## src/rtl/coin_pkg.sv

```systemverilog
// Shared encodings, cent values and state type for the coin credit path.
package coin_pkg;

  localparam int unsigned CREDIT_W = 8;
  localparam int unsigned SUM_W    = 9;
  localparam int unsigned COIN_W   = 2;

  localparam logic [COIN_W-1:0] COIN_NICKEL  = 2'b00;
  localparam logic [COIN_W-1:0] COIN_DIME    = 2'b01;
  localparam logic [COIN_W-1:0] COIN_QUARTER = 2'b10;
  localparam logic [COIN_W-1:0] COIN_DOLLAR  = 2'b11;

  localparam logic [CREDIT_W-1:0] NICKEL_CENTS  = 8'd5;
  localparam logic [CREDIT_W-1:0] DIME_CENTS    = 8'd10;
  localparam logic [CREDIT_W-1:0] QUARTER_CENTS = 8'd25;
  localparam logic [CREDIT_W-1:0] DOLLAR_CENTS  = 8'd100;

  typedef enum logic {
    IDLE   = 1'b0,
    REFUND = 1'b1
  } state_e;

  // Cent value of an inserted coin encoding.
  function automatic logic [CREDIT_W-1:0] coin_cents(input logic [COIN_W-1:0] coin);
    logic [CREDIT_W-1:0] cents;
    case (coin)
      COIN_NICKEL:  cents = NICKEL_CENTS;
      COIN_DIME:    cents = DIME_CENTS;
      COIN_QUARTER: cents = QUARTER_CENTS;
      default:      cents = DOLLAR_CENTS;
    endcase
    return cents;
  endfunction

endpackage

```

## src/rtl/coin_credit_manager_if.sv

```systemverilog
// Coin/vend/refund strobes in, credit and change payout out.
interface coin_credit_manager_if;
  import coin_pkg::*;

  logic                  coin_valid;
  logic [COIN_W-1:0]     coin_type;
  logic                  vend_done;
  logic [CREDIT_W-1:0]   vend_price;
  logic                  refund_req;
  logic [CREDIT_W-1:0]   credit;
  logic                  coin_reject;
  logic                  underflow;
  logic                  change_valid;
  logic [COIN_W-1:0]     change_type;
  logic                  busy;

  modport master (
    output coin_valid, coin_type, vend_done, vend_price, refund_req,
    input  credit, coin_reject, underflow, change_valid, change_type, busy
  );

  modport slave (
    input  coin_valid, coin_type, vend_done, vend_price, refund_req,
    output credit, coin_reject, underflow, change_valid, change_type, busy
  );

endinterface

```

## src/rtl/change_selector.sv

```systemverilog
// Greedy change coin choice (quarter, dime, nickel) for a given credit; never dollars.
module change_selector
  import coin_pkg::*;
(
  input  logic [CREDIT_W-1:0] credit,
  output logic [COIN_W-1:0]   coin,
  output logic [CREDIT_W-1:0] value,
  output logic                none
);

  always_comb begin
    coin  = COIN_NICKEL;
    value = NICKEL_CENTS;
    none  = 1'b0;
    if (credit >= QUARTER_CENTS) begin
      coin  = COIN_QUARTER;
      value = QUARTER_CENTS;
    end else if (credit >= DIME_CENTS) begin
      coin  = COIN_DIME;
      value = DIME_CENTS;
    end else if (credit < NICKEL_CENTS) begin
      value = '0;
      none  = 1'b1;
    end
  end

endmodule

```

## src/rtl/coin_credit_manager.sv

```systemverilog
// Running coin credit with vend deduction and one-coin-per-cycle refund payout.
// Define AUTO_CHANGE_EN to pay out remaining credit automatically after each vend.
module coin_credit_manager
  import coin_pkg::*;
#(
  parameter int unsigned MAX_CREDIT = 200
) (
  input  logic                  clk,
  input  logic                  reset,
  coin_credit_manager_if.slave  bus
);

  localparam logic [SUM_W-1:0] MAX_SUM = SUM_W'(MAX_CREDIT);

  state_e                state_q, state_n;
  logic [CREDIT_W-1:0]   credit_q, credit_n;
  logic                  reject_q, reject_n;
  logic                  underflow_q, underflow_n;
  logic                  change_valid_q, change_valid_n;
  logic [COIN_W-1:0]     change_type_q, change_type_n;
  logic                  busy_q, busy_n;

  logic [COIN_W-1:0]     sel_coin;
  logic [CREDIT_W-1:0]   sel_value;
  logic                  sel_none;

  logic                  vend_ok;
  logic [CREDIT_W-1:0]   after_vend;
  logic [SUM_W-1:0]      coin_sum;
  logic [CREDIT_W-1:0]   remaining;

  change_selector u_change_selector (
    .credit (credit_q),
    .coin   (sel_coin),
    .value  (sel_value),
    .none   (sel_none)
  );

  // Vend result and coin sum are evaluated every cycle; the FSM picks which applies.
  assign vend_ok    = (bus.vend_price <= credit_q);
  assign after_vend = vend_ok ? (credit_q - bus.vend_price) : credit_q;
  assign coin_sum   = SUM_W'(credit_q) + SUM_W'(coin_cents(bus.coin_type));
  assign remaining  = credit_q - sel_value;

  always_comb begin
    state_n        = state_q;
    credit_n       = credit_q;
    reject_n       = 1'b0;
    underflow_n    = 1'b0;
    change_valid_n = 1'b0;
    change_type_n  = COIN_NICKEL;

    case (state_q)
      IDLE: begin
        if (bus.vend_done) begin
          credit_n    = after_vend;
          underflow_n = ~vend_ok;
          reject_n    = bus.coin_valid;
`ifdef AUTO_CHANGE_EN
          if (vend_ok && (after_vend >= NICKEL_CENTS)) begin
            state_n = REFUND;
          end
`endif
          if (bus.refund_req) begin
            if (after_vend >= NICKEL_CENTS) begin
              state_n = REFUND;
            end else begin
              credit_n = '0;
            end
          end
        end else if (bus.refund_req) begin
          reject_n = bus.coin_valid;
          if (credit_q >= NICKEL_CENTS) begin
            state_n = REFUND;
          end else begin
            credit_n = '0;
          end
        end else if (bus.coin_valid) begin
          if (coin_sum <= MAX_SUM) begin
            credit_n = coin_sum[CREDIT_W-1:0];
          end else begin
            reject_n = 1'b1;
          end
        end
      end

      REFUND: begin
        // Only coin insertions get a response while paying out.
        reject_n = bus.coin_valid;
        if (sel_none) begin
          credit_n = '0;
          state_n  = IDLE;
        end else begin
          change_valid_n = 1'b1;
          change_type_n  = sel_coin;
          if (remaining < NICKEL_CENTS) begin
            credit_n = '0;
            state_n  = IDLE;
          end else begin
            credit_n = remaining;
          end
        end
      end
    endcase

    busy_n = (state_n == REFUND);
  end

  always_ff @(posedge clk or negedge reset) begin
    if (!reset) begin
      state_q        <= IDLE;
      credit_q       <= '0;
      reject_q       <= 1'b0;
      underflow_q    <= 1'b0;
      change_valid_q <= 1'b0;
      change_type_q  <= COIN_NICKEL;
      busy_q         <= 1'b0;
    end else begin
      state_q        <= state_n;
      credit_q       <= credit_n;
      reject_q       <= reject_n;
      underflow_q    <= underflow_n;
      change_valid_q <= change_valid_n;
      change_type_q  <= change_type_n;
      busy_q         <= busy_n;
    end
  end

  assign bus.credit       = credit_q;
  assign bus.coin_reject  = reject_q;
  assign bus.underflow    = underflow_q;
  assign bus.change_valid = change_valid_q;
  assign bus.change_type  = change_type_q;
  assign bus.busy         = busy_q;

endmodule

```

## src/flat_wrapper.sv

```systemverilog
// flat-port wrapper written by rule: the top's interface ports become plain ports
module coin_credit_manager_flat import coin_pkg::*;
#(
  parameter int unsigned MAX_CREDIT = 200
)
  (clk, reset, bus_coin_valid, bus_coin_type, bus_vend_done, bus_vend_price, bus_refund_req, bus_credit, bus_coin_reject, bus_underflow, bus_change_valid, bus_change_type, bus_busy);
  coin_credit_manager_if bus_i ();
  input  logic clk;
  input  logic reset;
  input wire logic [$bits(bus_i.coin_valid)-1:0] bus_coin_valid;
  input wire logic [$bits(bus_i.coin_type)-1:0] bus_coin_type;
  input wire logic [$bits(bus_i.vend_done)-1:0] bus_vend_done;
  input wire logic [$bits(bus_i.vend_price)-1:0] bus_vend_price;
  input wire logic [$bits(bus_i.refund_req)-1:0] bus_refund_req;
  output wire logic [$bits(bus_i.credit)-1:0] bus_credit;
  output wire logic [$bits(bus_i.coin_reject)-1:0] bus_coin_reject;
  output wire logic [$bits(bus_i.underflow)-1:0] bus_underflow;
  output wire logic [$bits(bus_i.change_valid)-1:0] bus_change_valid;
  output wire logic [$bits(bus_i.change_type)-1:0] bus_change_type;
  output wire logic [$bits(bus_i.busy)-1:0] bus_busy;
  assign bus_i.coin_valid = bus_coin_valid;
  assign bus_i.coin_type = bus_coin_type;
  assign bus_i.vend_done = bus_vend_done;
  assign bus_i.vend_price = bus_vend_price;
  assign bus_i.refund_req = bus_refund_req;
  assign bus_credit = bus_i.credit;
  assign bus_coin_reject = bus_i.coin_reject;
  assign bus_underflow = bus_i.underflow;
  assign bus_change_valid = bus_i.change_valid;
  assign bus_change_type = bus_i.change_type;
  assign bus_busy = bus_i.busy;
  coin_credit_manager #(.MAX_CREDIT(MAX_CREDIT)) u_core (.clk(clk), .reset(reset), .bus(bus_i));
endmodule
```

## config.mk

```make
export PLATFORM = asap7
export DESIGN_NAME = coin_credit_manager_flat
export DESIGN_NICKNAME = d
export VERILOG_FILES = /design/src/rtl/coin_pkg.sv /design/src/rtl/coin_credit_manager_if.sv /design/src/rtl/change_selector.sv /design/src/rtl/coin_credit_manager.sv /design/src/flat_wrapper.sv
export SDC_FILE = /design/constraint.sdc
export NUM_CORES = 1
export LEC_CHECK = 0
export BUFFER_PORTS_ARGS = -buffer_cell BUFx2_ASAP7_75t_R
export CELL_PAD_IN_SITES_DETAIL_PLACEMENT = 0
export CELL_PAD_IN_SITES_GLOBAL_PLACEMENT = 1
export CORE_AREA = 2.5 2.5 14.7 10.1
export CORNER = WC
export CTS_CLUSTER_SIZE = 12
export DETAILED_ROUTE_END_ITERATION = 10
export DIE_AREA = 0 0 17.2 12.6
export PLACE_DENSITY_LB_ADDON = 0.2
export SYNTH_ARGS = -nofsm -noshare
export SYNTH_HDL_FRONTEND = slang
export SYNTH_HIERARCHICAL = 1
export SYNTH_MINIMUM_KEEP_SIZE = 0
export SYNTH_SLANG_ARGS = --single-unit
```

## constraint.sdc

```tcl
# times in ps, capacitances in fF
create_clock -name clk -period 1105 [get_ports clk]
set_clock_uncertainty 20 [all_clocks]
set_input_delay 221 -clock clk [delete_from_list [all_inputs] [get_ports clk]]
set_output_delay 221 -clock clk [all_outputs]
set_load 3 [all_outputs]
```

==> results of run 1 <==
==> per-layer routing <==
layer  GRT usage, %  routed length, um
M4             1.75                 93
M5            0.852                 19
M6                0                  0
M3             7.83                370
M2             12.9                417
M7                0                  0
==> cells in the mapped netlist, types with 10 or more instances <==
| cell | number | share of area [%] |
|---|---|---|
| AND2x2 | 17 | 4.2 |
| MAJx2 | 10 | 3.7 |
| AO21x1 | 14 | 3.5 |
| OA21x2 | 12 | 3.5 |
| INVx1 | 28 | 3.5 |
| OA211x2 | 11 | 3.7 |
| OR3x1 | 16 | 4.0 |
| AND3x1 | 12 | 3.0 |
| XNOR2x2 | 22 | 10 |
| AOI21x1 | 11 | 3.7 |
| NOR2x1 | 11 | 2.7 |
| BUFx2 | 11 | 2.3 |
| DFFASRHQNx1 | 14 | 15 |
| NAND2x1 | 15 | 3.7 |
==> layout make-up <==
| cell class | count | area [um^2] | share of cell area [%] |
|---|---|---|---|
| timing repair buffer | 40 | 2.92 | 7.50 |
| inverter | 31 | 1.52 | 3.90 |
| clock buffer | 4 | 0.481 | 1.24 |
| multi-input combinational | 223 | 26.3 | 67.7 |
| sequential | 14 | 5.31 | 13.7 |
| tie | 17 | 0.744 | 1.91 |
| tap | 54 | 1.57 | 4.05 |
==> state kept, by name, indices dropped and copies added, names as in the netlist <==
| name | count |
|---|---|
| u_core/bus.credit | 8 |
| u_core/bus.change_type | 2 |
| u_core/bus.busy | 1 |
| u_core/bus.change_valid | 1 |
| u_core/bus.coin_reject | 1 |
| u_core/bus.underflow | 1 |
==> path summary, 6_finish.rpt <==
path,startpoint,to,slack (ps),cells past startpoint
setup / recovery,u_core/bus.credit[1],u_core/bus.credit[0],28,22
max in group asynchronous,reset,u_core/bus.credit[5],904,1
setup reg to reg,u_core/bus.credit[1],u_core/bus.credit[0],28,22
hold reg to reg,u_core/bus.credit[6],u_core/bus.credit[6],112,2
hold / removal,u_core/bus.credit[6],u_core/bus.credit[6],112,2
min in group asynchronous,reset,u_core/bus.change_valid,135,1
==> stage by stage <==
stage | total power (uW) | TNS [ps]
after CTS | 247 | 0
after detailed placement | 236 | 0
after global placement | 237 | 0
final | 248 | 0
after global routing | 257 | 0
after floorplan | 211 | -2.30
==> cell families after synthesis <==
| kind of cell | after synthesis | share of synthesized area, % |
|---|---|---|
| and+or+nand+nor | 95 | 25.4 |
| adders and majority gates | 15 | 6.64 |
| AOI/OAI and AO/OA | 84 | 29.6 |
| buffers and inverters | 54 | 9.71 |
| xor gates and xnor gates | 29 | 13.3 |
| other | 2 | 0.249 |
| DFF | 14 | 15.1 |
==> power groups by stage <==
stage                     combinational, uW  sequential (uW)  clock, uW
after floorplan                         187             24.7          0
after global placement                  212             24.9          0
after detailed placement                211             25.0          0
after CTS                               212             24.7       10.4
after global routing                    221             25.1       10.8
final                                   213             24.7       10.2
==> worst max-delay path, cell delays in order (launching register included) <==
cell and delay [ps]:
DFFASRHQNx1 112, INVx6 28, OR2x2 48, OR3x1 45, OA211x2 53, OR4x1 75
AND2x2 44, FAx1 34, INVx1 34, MAJx2 46, MAJx2 45, MAJx2 43
MAJx2 49, FAx1 40, XNOR2x2 64, XNOR2x2 42, OR4x1 51, OR3x1 47
AND2x2 39, AO32x1 46, INVx1 14, OA21x2 32, OAI22x1 16
==> impl_metrics.yaml, run 1 <==
outcome:
  status: "finished, final reports clean"
clock_tree:
  cts_hold_buf: 0
  cts_tree: "done"
  cts_buffers: 3
  insertion_delay_ps: 72
  cts_resized: 0
  root_buffer: "BUFx4"
  path_clk_slew_ps: 29
  cts_setup_buffers: 0
  clockBufferDepth: 2
  htree_levels: 1
  cts.sinks: 14
sta:
  hold_viol: 0
  max-slew-margin-rel_pct: 52.5
  timing.hold.ws_ps: 112
  finalCritPeriodShare_pct: 97.5
  setup_ws_ps: 27.9
  setup_viol: 0
  tightest_slew_ps: 152
  drv_slew: 0
  max_freq_ghz: 0.928
  rsz0062_at_grt: "false"
  period_needed_ps: 1077
logic_synthesis:
  netlist_area_um2: 35.1
  synth_cell_types: 46
  yosysWarnings: 34
  synth_ff_type: "DFFASRHQNx1"
  synth-seq-cells: 14
  syn_area_per_cell_um2: 0.120
  ys_seq_area_share_pct: 15.1
  synthesis.instances: 293
  async_reset_ff_share_pct: 100
detailed_routing:
  drc_errors: 0
  route.vias.total: 2932
  ant_nets: 0
  post_drt_via_cell_ratio: 7.66
  first_iter_violations: 86
  first_pass_iters: 3
  post_drt_wl_per_cell_um: 2.35
  totalWireLength_um: 900
setup_path:
  critPathArrivalTime_ps: 1122
  critical_path_class: "flip-flop to flip-flop"
  startpoint_type: "flip-flop"
  critPathRequiredTime_ps: 1150
  endpoint_kind: "flip-flop"
  cp_max_fo: 10
placement:
  pre_cts_slack_ps: 30.7
  hpwlAfterDp_um: 731
  place_area_um2: 38.4
  place.port_buffers: 28
  place.gp.congestion: 0.561
  dp_cells: 379
cells_and_area:
  syn2layout_area_growth_pct: 10.6
  nNetsFinal: 350
  antennaDiodeCount: 0
  final_cell_mix: "BUFx2 (40), INVx1 (26), XNOR2x2 (22)"
  drive_above_1_share_pct: 44.4
  post-route-util_pct: 43.9
  design_area_um2: 38.9
  fillers: 467
  fin_cells: 383
  final_common_cell: "BUFx2"
die:
  dieArea_um2: 217
  die_h_um: 12.6
  coreArea_um2: 88.6
  fp.dieW_um: 17.2
  initial_core_util_pct: 39.7
  ios: 29
  rows: 27
power:
  p_seq_share_pct: 10.0
  switching_share_pct: 47.4
  combPwrFrac_pct: 85.9
  powerDensity_nw_per_um2: 6370
  ir_drop_mv: 1.33
  power.internal_uw: 130
  clockPowerShare_pct: 4.1
  p_switching_uw: 117
  leakagePower_uw: 0.366
grt:
  grt_pass1_wl_um: 1370
  grt_pass1_vias: 2468
  grt_max_degree: 18
  grt_use_total_pct: 4.80
  gr-total-overflow: 0
run:
  max-cap-violations: 0
min_path:
  hp-class: "flip-flop to flip-flop"
Note: power is estimated with default switching activity, not from simulation.
==> run 2: changes to the inputs <==
--- a/config.mk
+++ b/config.mk
@@ -5,14 +5,15 @@
 export SDC_FILE = /design/constraint.sdc
 export NUM_CORES = 1
 export LEC_CHECK = 0
+export ABC_AREA = 1
 export BUFFER_PORTS_ARGS = -buffer_cell BUFx2_ASAP7_75t_R
 export CELL_PAD_IN_SITES_DETAIL_PLACEMENT = 0
 export CELL_PAD_IN_SITES_GLOBAL_PLACEMENT = 1
-export CORE_AREA = 2.5 2.5 14.7 10.1
+export CORE_AREA = 2.5 2.5 12.2 12.4
 export CORNER = WC
 export CTS_CLUSTER_SIZE = 12
 export DETAILED_ROUTE_END_ITERATION = 10
-export DIE_AREA = 0 0 17.2 12.6
+export DIE_AREA = 0 0 14.7 14.9
 export PLACE_DENSITY_LB_ADDON = 0.2
 export SYNTH_ARGS = -nofsm -noshare
 export SYNTH_HDL_FRONTEND = slang
==> run 2 against run 1 <==
  * First-iteration DRC count shrank 66%
  * Fmax grew 13%
  * Sequential cell count is the same
  * Non-clock buffer count shrank 8
  * Count of clock-buffer cells in the layout is the same
  * Final cell count grew 9.7%
  * Global-route usage shrank 0.55 points
  * Synthesized area grew 3.0%
  * Largest power group unchanged
==> impl_metrics.yaml, run 2 <==
setup_path:
  reg2reg_depth: 20
  max_stage_delay_ps: 160
  cp_max_fo: 8
  startpoint_type: "flip-flop"
  endpoint_kind: "flip-flop"
  critPathArrivalTime_ps: 998
  crit_path_cell_trace: "INVx2, INVx1, AOI21x1, NOR3x1, OAI21x1, AND2x2, FAx1, INVx1, OA22x2, AO22x1, MAJx2, MAJx2, FAx1, XOR2x2, XOR2x2, OR4x1, OA21x2, AO21x1, AOI21x1, OAI21x1"
  cp_slowest_cell: "DFFASRHQNx1"
  critPathRequiredTime_ps: 1149
  critical_path_class: "flip-flop to flip-flop"
power:
  powerDensity_nw_per_um2: 5970
  ir_drop_mv: 1.54
  leakagePower_uw: 0.369
sta:
  setup_tns_ps: 0
  hold_viol: 0
  max_freq_ghz: 1.05
  period_needed_ps: 954
  drv_slew: 0
  finalCritPeriodShare_pct: 86.3
  max-slew-margin-rel_pct: 43.0
  setup_viol: 0
  rsz0062_at_grt: "false"
  tightest_slew_ps: 182
clock_tree:
  insertion_delay_ps: 65
  cts.sinks: 14
  htree_levels: 1
  root_buffer: "BUFx2"
  cts_resized: 0
  cts_buffers: 3
  path_clk_slew_ps: 45
  cts_setup_buffers: 0
  clockBufferDepth: 2
  cts_hold_buf: 0
  cts_tree: "done"
logic_synthesis:
  syn_area_per_cell_um2: 0.114
  synth-seq-cells: 14
  netlist_area_um2: 36.2
  yosysTopAreaCell: "DFFASRHQNx1"
  synthTopCellsByArea: "DFFASRHQNx1 (15%), OAI21x1 (9.7%), NOR2x1 (8.7%), NAND2x1 (8.2%), AOI21x1 (7.7%)"
  synth_cell_types: 40
  ys_seq_area_share_pct: 14.7
  synth_ff_type: "DFFASRHQNx1"
  synthMostInstantiatedCell: "INVx1"
  async_reset_ff_share_pct: 100
  synthesis.instances: 318
  synth_top_area_share_pct: 14.7
  yosysWarnings: 34
  synthTopCellsByCount: "INVx1 (43), NOR2x1 (36), NAND2x1 (34), OAI21x1 (30), AOI21x1 (24)"
grt:
  grt_pass1_wl_um: 1220
  grt_max_degree: 17
  grt_pass1_vias: 2453
  grt_use_total_pct: 4.26
  gr-total-overflow: 0
cells_and_area:
  post-route-util_pct: 43.7
  largest_reg_flops: 8
  drive_above_1_share_pct: 33.1
  antennaDiodeCount: 0
  syn2layout_area_growth_pct: 9.67
  final_cell_mix: "INVx1 (43), NOR2x1 (36), BUFx2 (35)"
  fillers: 542
  nNetsFinal: 371
  final_common_cell: "INVx1"
die:
  dieArea_um2: 219
  initial_core_util_pct: 39.8
  fp.dieW_um: 14.7
  ios: 29
  die_h_um: 14.9
  coreArea_um2: 90.8
  rows: 35
detailed_routing:
  first_iter_violations: 29
  drc_errors: 0
  post_drt_via_cell_ratio: 6.03
  route.vias.total: 2534
  post_drt_wl_per_cell_um: 1.80
  ant_nets: 0
  first_pass_iters: 3
  totalWireLength_um: 755
placement:
  place.port_buffers: 28
  place.gp.congestion: 0.549
  hpwlAfterDp_um: 659
outcome:
  status: "finished, final reports clean"
run:
  max-cap-violations: 0
min_path:
  hp-class: "flip-flop to flip-flop"
  whs_path_depth: 3
-- run 2: worst paths after layout --
path	start	to	slack (ps)
max	u_core/bus.credit[2]	u_core/bus.credit[2]	151
min	u_core/bus.credit[1]	u_core/bus.credit[1]	105
max reg2reg	u_core/bus.credit[2]	u_core/bus.credit[2]	151
min reg2reg	u_core/bus.credit[1]	u_core/bus.credit[1]	105
max in group asynchronous	reset	u_core/bus.credit[5]	895
min in group asynchronous	reset	u_core/bus.underflow	140
-- run 2: per-layer routing --
metal	vias to the layer above	routed length, um	share of wire (%)	GRT usage (%)
M3	102	350	46	8.19
M2	1381	318	42	9.90
M4	20	63	8.3	1.71
M1	1031	-	-	-
M6	0	0	0	0
M7	-	0	0	0
M5	0	23	3.0	0.830
-- run 2: worst max-delay path, delay by kind of cell (launching register included) --
family,cells,cell delay [ps]
and+or+nand+nor,3,134
AOI/OAI and AO/OA,8,266
adders and majority gates,4,151
buffers and inverters,3,130
xor gates and xnor gates,2,88
DFF,1,160
-- run 2: cell type report --
class	instances	area, um^2	share of cell area, %
Clock buffer	4	0.394	0.992
Multi-Input combinational cell	231	26.4	66.5
Timing Repair Buffer	32	2.33	5.88
Sequential cell	14	5.31	13.4
Tap cell	70	2.04	5.14
Tie cell	17	0.744	1.87
Inverter	52	2.48	6.25
-- run 2: kinds of logic after synthesis --
logic type	count (synthesis)	synth area share, %
AOI/OAI and AO/OA	78	25.1
xor gates and xnor gates	26	11.6
adders and majority gates	11	5.00
buffers and inverters	71	12.2
DFF	14	14.7
other	2	0.242
and+or+nand+nor	116	31.3
-- run 2: through the flow --
stage	total power, uW	hold WS [ps]	std cells	setup WS (ps)	cell area (um^2)
final	237	105	420	151	39.7
after global routing	249	113	420	119	39.7
after CTS	238	108	420	152	39.7
after detailed placement	229	108	416	154	39.3
after global placement	230	107	416	155	39.3
after floorplan	211	116	333	177	36.8
-- run 2: power by group --
group	switching (uW)	internal, uW	total [uW]
registers	8.91	19.8	28.7
clock network	4.22	4.55	8.78
logic	111	88.0	199
==> run 3: changes to the inputs <==
--- a/config.mk
+++ b/config.mk
@@ -9,11 +9,11 @@
 export BUFFER_PORTS_ARGS = -buffer_cell BUFx2_ASAP7_75t_R
 export CELL_PAD_IN_SITES_DETAIL_PLACEMENT = 0
 export CELL_PAD_IN_SITES_GLOBAL_PLACEMENT = 1
-export CORE_AREA = 2.5 2.5 12.2 12.4
+export CORE_AREA = 1 1 10.7 10.9
 export CORNER = WC
 export CTS_CLUSTER_SIZE = 12
 export DETAILED_ROUTE_END_ITERATION = 10
-export DIE_AREA = 0 0 14.7 14.9
+export DIE_AREA = 0 0 11.7 11.9
 export PLACE_DENSITY_LB_ADDON = 0.2
 export SYNTH_ARGS = -nofsm -noshare
 export SYNTH_HDL_FRONTEND = slang
==> constraint.sdc (replaced) <==
# times in ps, capacitances in fF
create_clock -name clk -period 1105 [get_ports clk]
set_clock_uncertainty 20 [all_clocks]
set_input_delay 221 -clock clk [delete_from_list [all_inputs] [get_ports clk]]
set_output_delay 221 -clock clk [all_outputs]
set_load 2 [all_outputs]
==> run 3 against run 2 <==
  * Via count down 2.0%
  * Setup slack gained 6.2 ps
  * Sequential cell count is the same
  * Design area is 0.15% higher
  * Clock power fell by 4.1%
  * Register-to-register slack improved by 6 ps
  * Total power fell by 1.5%
  * Core utilization decreased by 1.4 points
  * Largest power group unchanged
  * Highest routed layer unchanged
==> impl_metrics.yaml, run 3 (synthesized netlist as in run 2, its figures left out) <==
setup_path:
  r2r_slack_ps: 157
  critPathArrivalTime_ps: 986
  startpoint_type: "flip-flop"
  critPathRequiredTime_ps: 1143
  reg2reg_depth: 20
  reg2reg_to: "u_core/bus.credit[2]"
  critical_path_class: "flip-flop to flip-flop"
  endpoint_kind: "flip-flop"
  reg2reg_from: "u_core/bus.credit[6]"
  cp_max_fo: 7
die:
  rows: 36
  ios: 29
  fp.dieW_um: 11.7
  coreArea_um2: 94.0
  initial_core_util_pct: 38.5
  dieArea_um2: 139
  die_h_um: 11.9
clock_tree:
  clockBufferDepth: 2
  cts_hold_buf: 0
  cts_tree: "done"
  cts_setup_buffers: 0
  path_clk_slew_ps: 40
  cts_buffers: 3
  htree_levels: 1
  cts.sinks: 14
  insertion_delay_ps: 63
  root_buffer: "BUFx2"
  cts_resized: 0
sta:
  setup_tns_ps: 0
  max_freq_ghz: 1.06
  hold_viol: 0
  setup_viol: 0
  tightest_slew_ps: 208
  drv_slew: 0
  finalCritPeriodShare_pct: 85.8
  rsz0062_at_grt: "false"
  period_needed_ps: 948
  timing.hold.ws_ps: 105
  max-slew-margin-rel_pct: 35.1
detailed_routing:
  drc_errors: 0
  post_drt_via_cell_ratio: 5.89
  ant_nets: 0
  totalWireLength_um: 704
  post_drt_wl_per_cell_um: 1.67
  first_iter_violations: 64
  route.vias.total: 2484
  first_pass_iters: 2
outcome:
  status: "finished, final reports clean"
power:
  powerDensity_nw_per_um2: 5870
  leakagePower_uw: 0.369
  ir_drop_mv: 1.64
cells_and_area:
  antennaDiodeCount: 0
  final-seq-area_um2: 5.31
  fillers: 546
  largest_reg_flops: 8
  final_common_cell: "INVx1"
  multiInputGateArea_um2: 26.4
  drive_above_1_share_pct: 33.1
  final_cell_mix: "INVx1 (43), NOR2x1 (36), BUFx2 (35)"
  syn2layout_area_growth_pct: 9.83
  nNetsFinal: 371
placement:
  place.gp.congestion: 0.539
  hpwlAfterDp_um: 622
  place.port_buffers: 28
run:
  max-cap-violations: 0
grt:
  grt_pass1_vias: 2429
  grt_max_degree: 17
  gr-total-overflow: 0
  grt_pass1_wl_um: 1160
  grt_use_total_pct: 6.53
min_path:
  hp-class: "flip-flop to flip-flop"
  min_to: "u_core/bus.credit[4]"
  whs_path_depth: 3
  hold_start: "u_core/bus.credit[4]"
run 3: cell counts in the layout (fill, tap and decap cells not counted):
No cell type changed its count.
run 3: cell type report:
cell class	count	area share, %
tap	72	5.28
clock buffer	4	0.990
timing repair buffer	32	5.87
sequential	14	13.4
inverter	52	6.24
multi-input combinational	231	66.4
tie	17	1.87
run 3: stage by stage:
step / instances / setup slack, ps / power, uW / area (um^2) / utilization [%]
3_3_place_gp: 418 / 162 / 227 / 39.4 / 41.9
6_report: 422 / 157 / 233 / 39.7 / 42.3
2_1_floorplan: 333 / 181 / 209 / 36.8 / -
4_1_cts: 422 / 155 / 235 / 39.7 / 42.3
5_1_grt: 422 / 123 / 246 / 39.7 / 42.3
3_5_place_dp: 418 / 158 / 227 / 39.4 / 41.9
run 3: power breakdown:
group | total, uW | switching, uW | internal [uW]
clock network | 8.42 | 3.87 | 4.54
logic | 196 | 108 | 87.9
registers | 28.8 | 8.96 | 19.8
run 3: worst max-delay path by stage:
stage / start / to / slack [ps]
floorplan: u_core/bus.credit[1] / u_core/bus.credit[2] / 181
global placement: u_core/bus.credit[6] / u_core/bus.credit[2] / 162
detailed placement: u_core/bus.credit[2] / u_core/bus.credit[2] / 158
CTS: u_core/bus.credit[6] / u_core/bus.credit[2] / 155
global route: u_core/bus.credit[2] / u_core/bus.credit[2] / 123
finish: u_core/bus.credit[6] / u_core/bus.credit[2] / 157
run 3: worst max-delay path: stages (launching register included):
cell         delay, ps
DFFASRHQNx1        137
INVx2               62
NOR2x2              40
NAND2x2             29
OR2x2               48
OAI21x1             23
AND2x2              39
FAx1                30
INVx1               36
OA22x2              44
AO22x1              49
MAJx2               44
MAJx2               42
FAx1                34
XOR2x2              44
XOR2x2              42
OR4x1               52
OA21x2              46
AO21x1              39
AOI21x1             21
OAI21x1             16
run 3: metal layers:
metal / routed length, um / global-route usage (%)
M4: 54 / 1.79
M3: 347 / 13.4
M5: 12 / 0.945
M2: 288 / 15.4
M6: 0 / 0
M7: 0 / 0
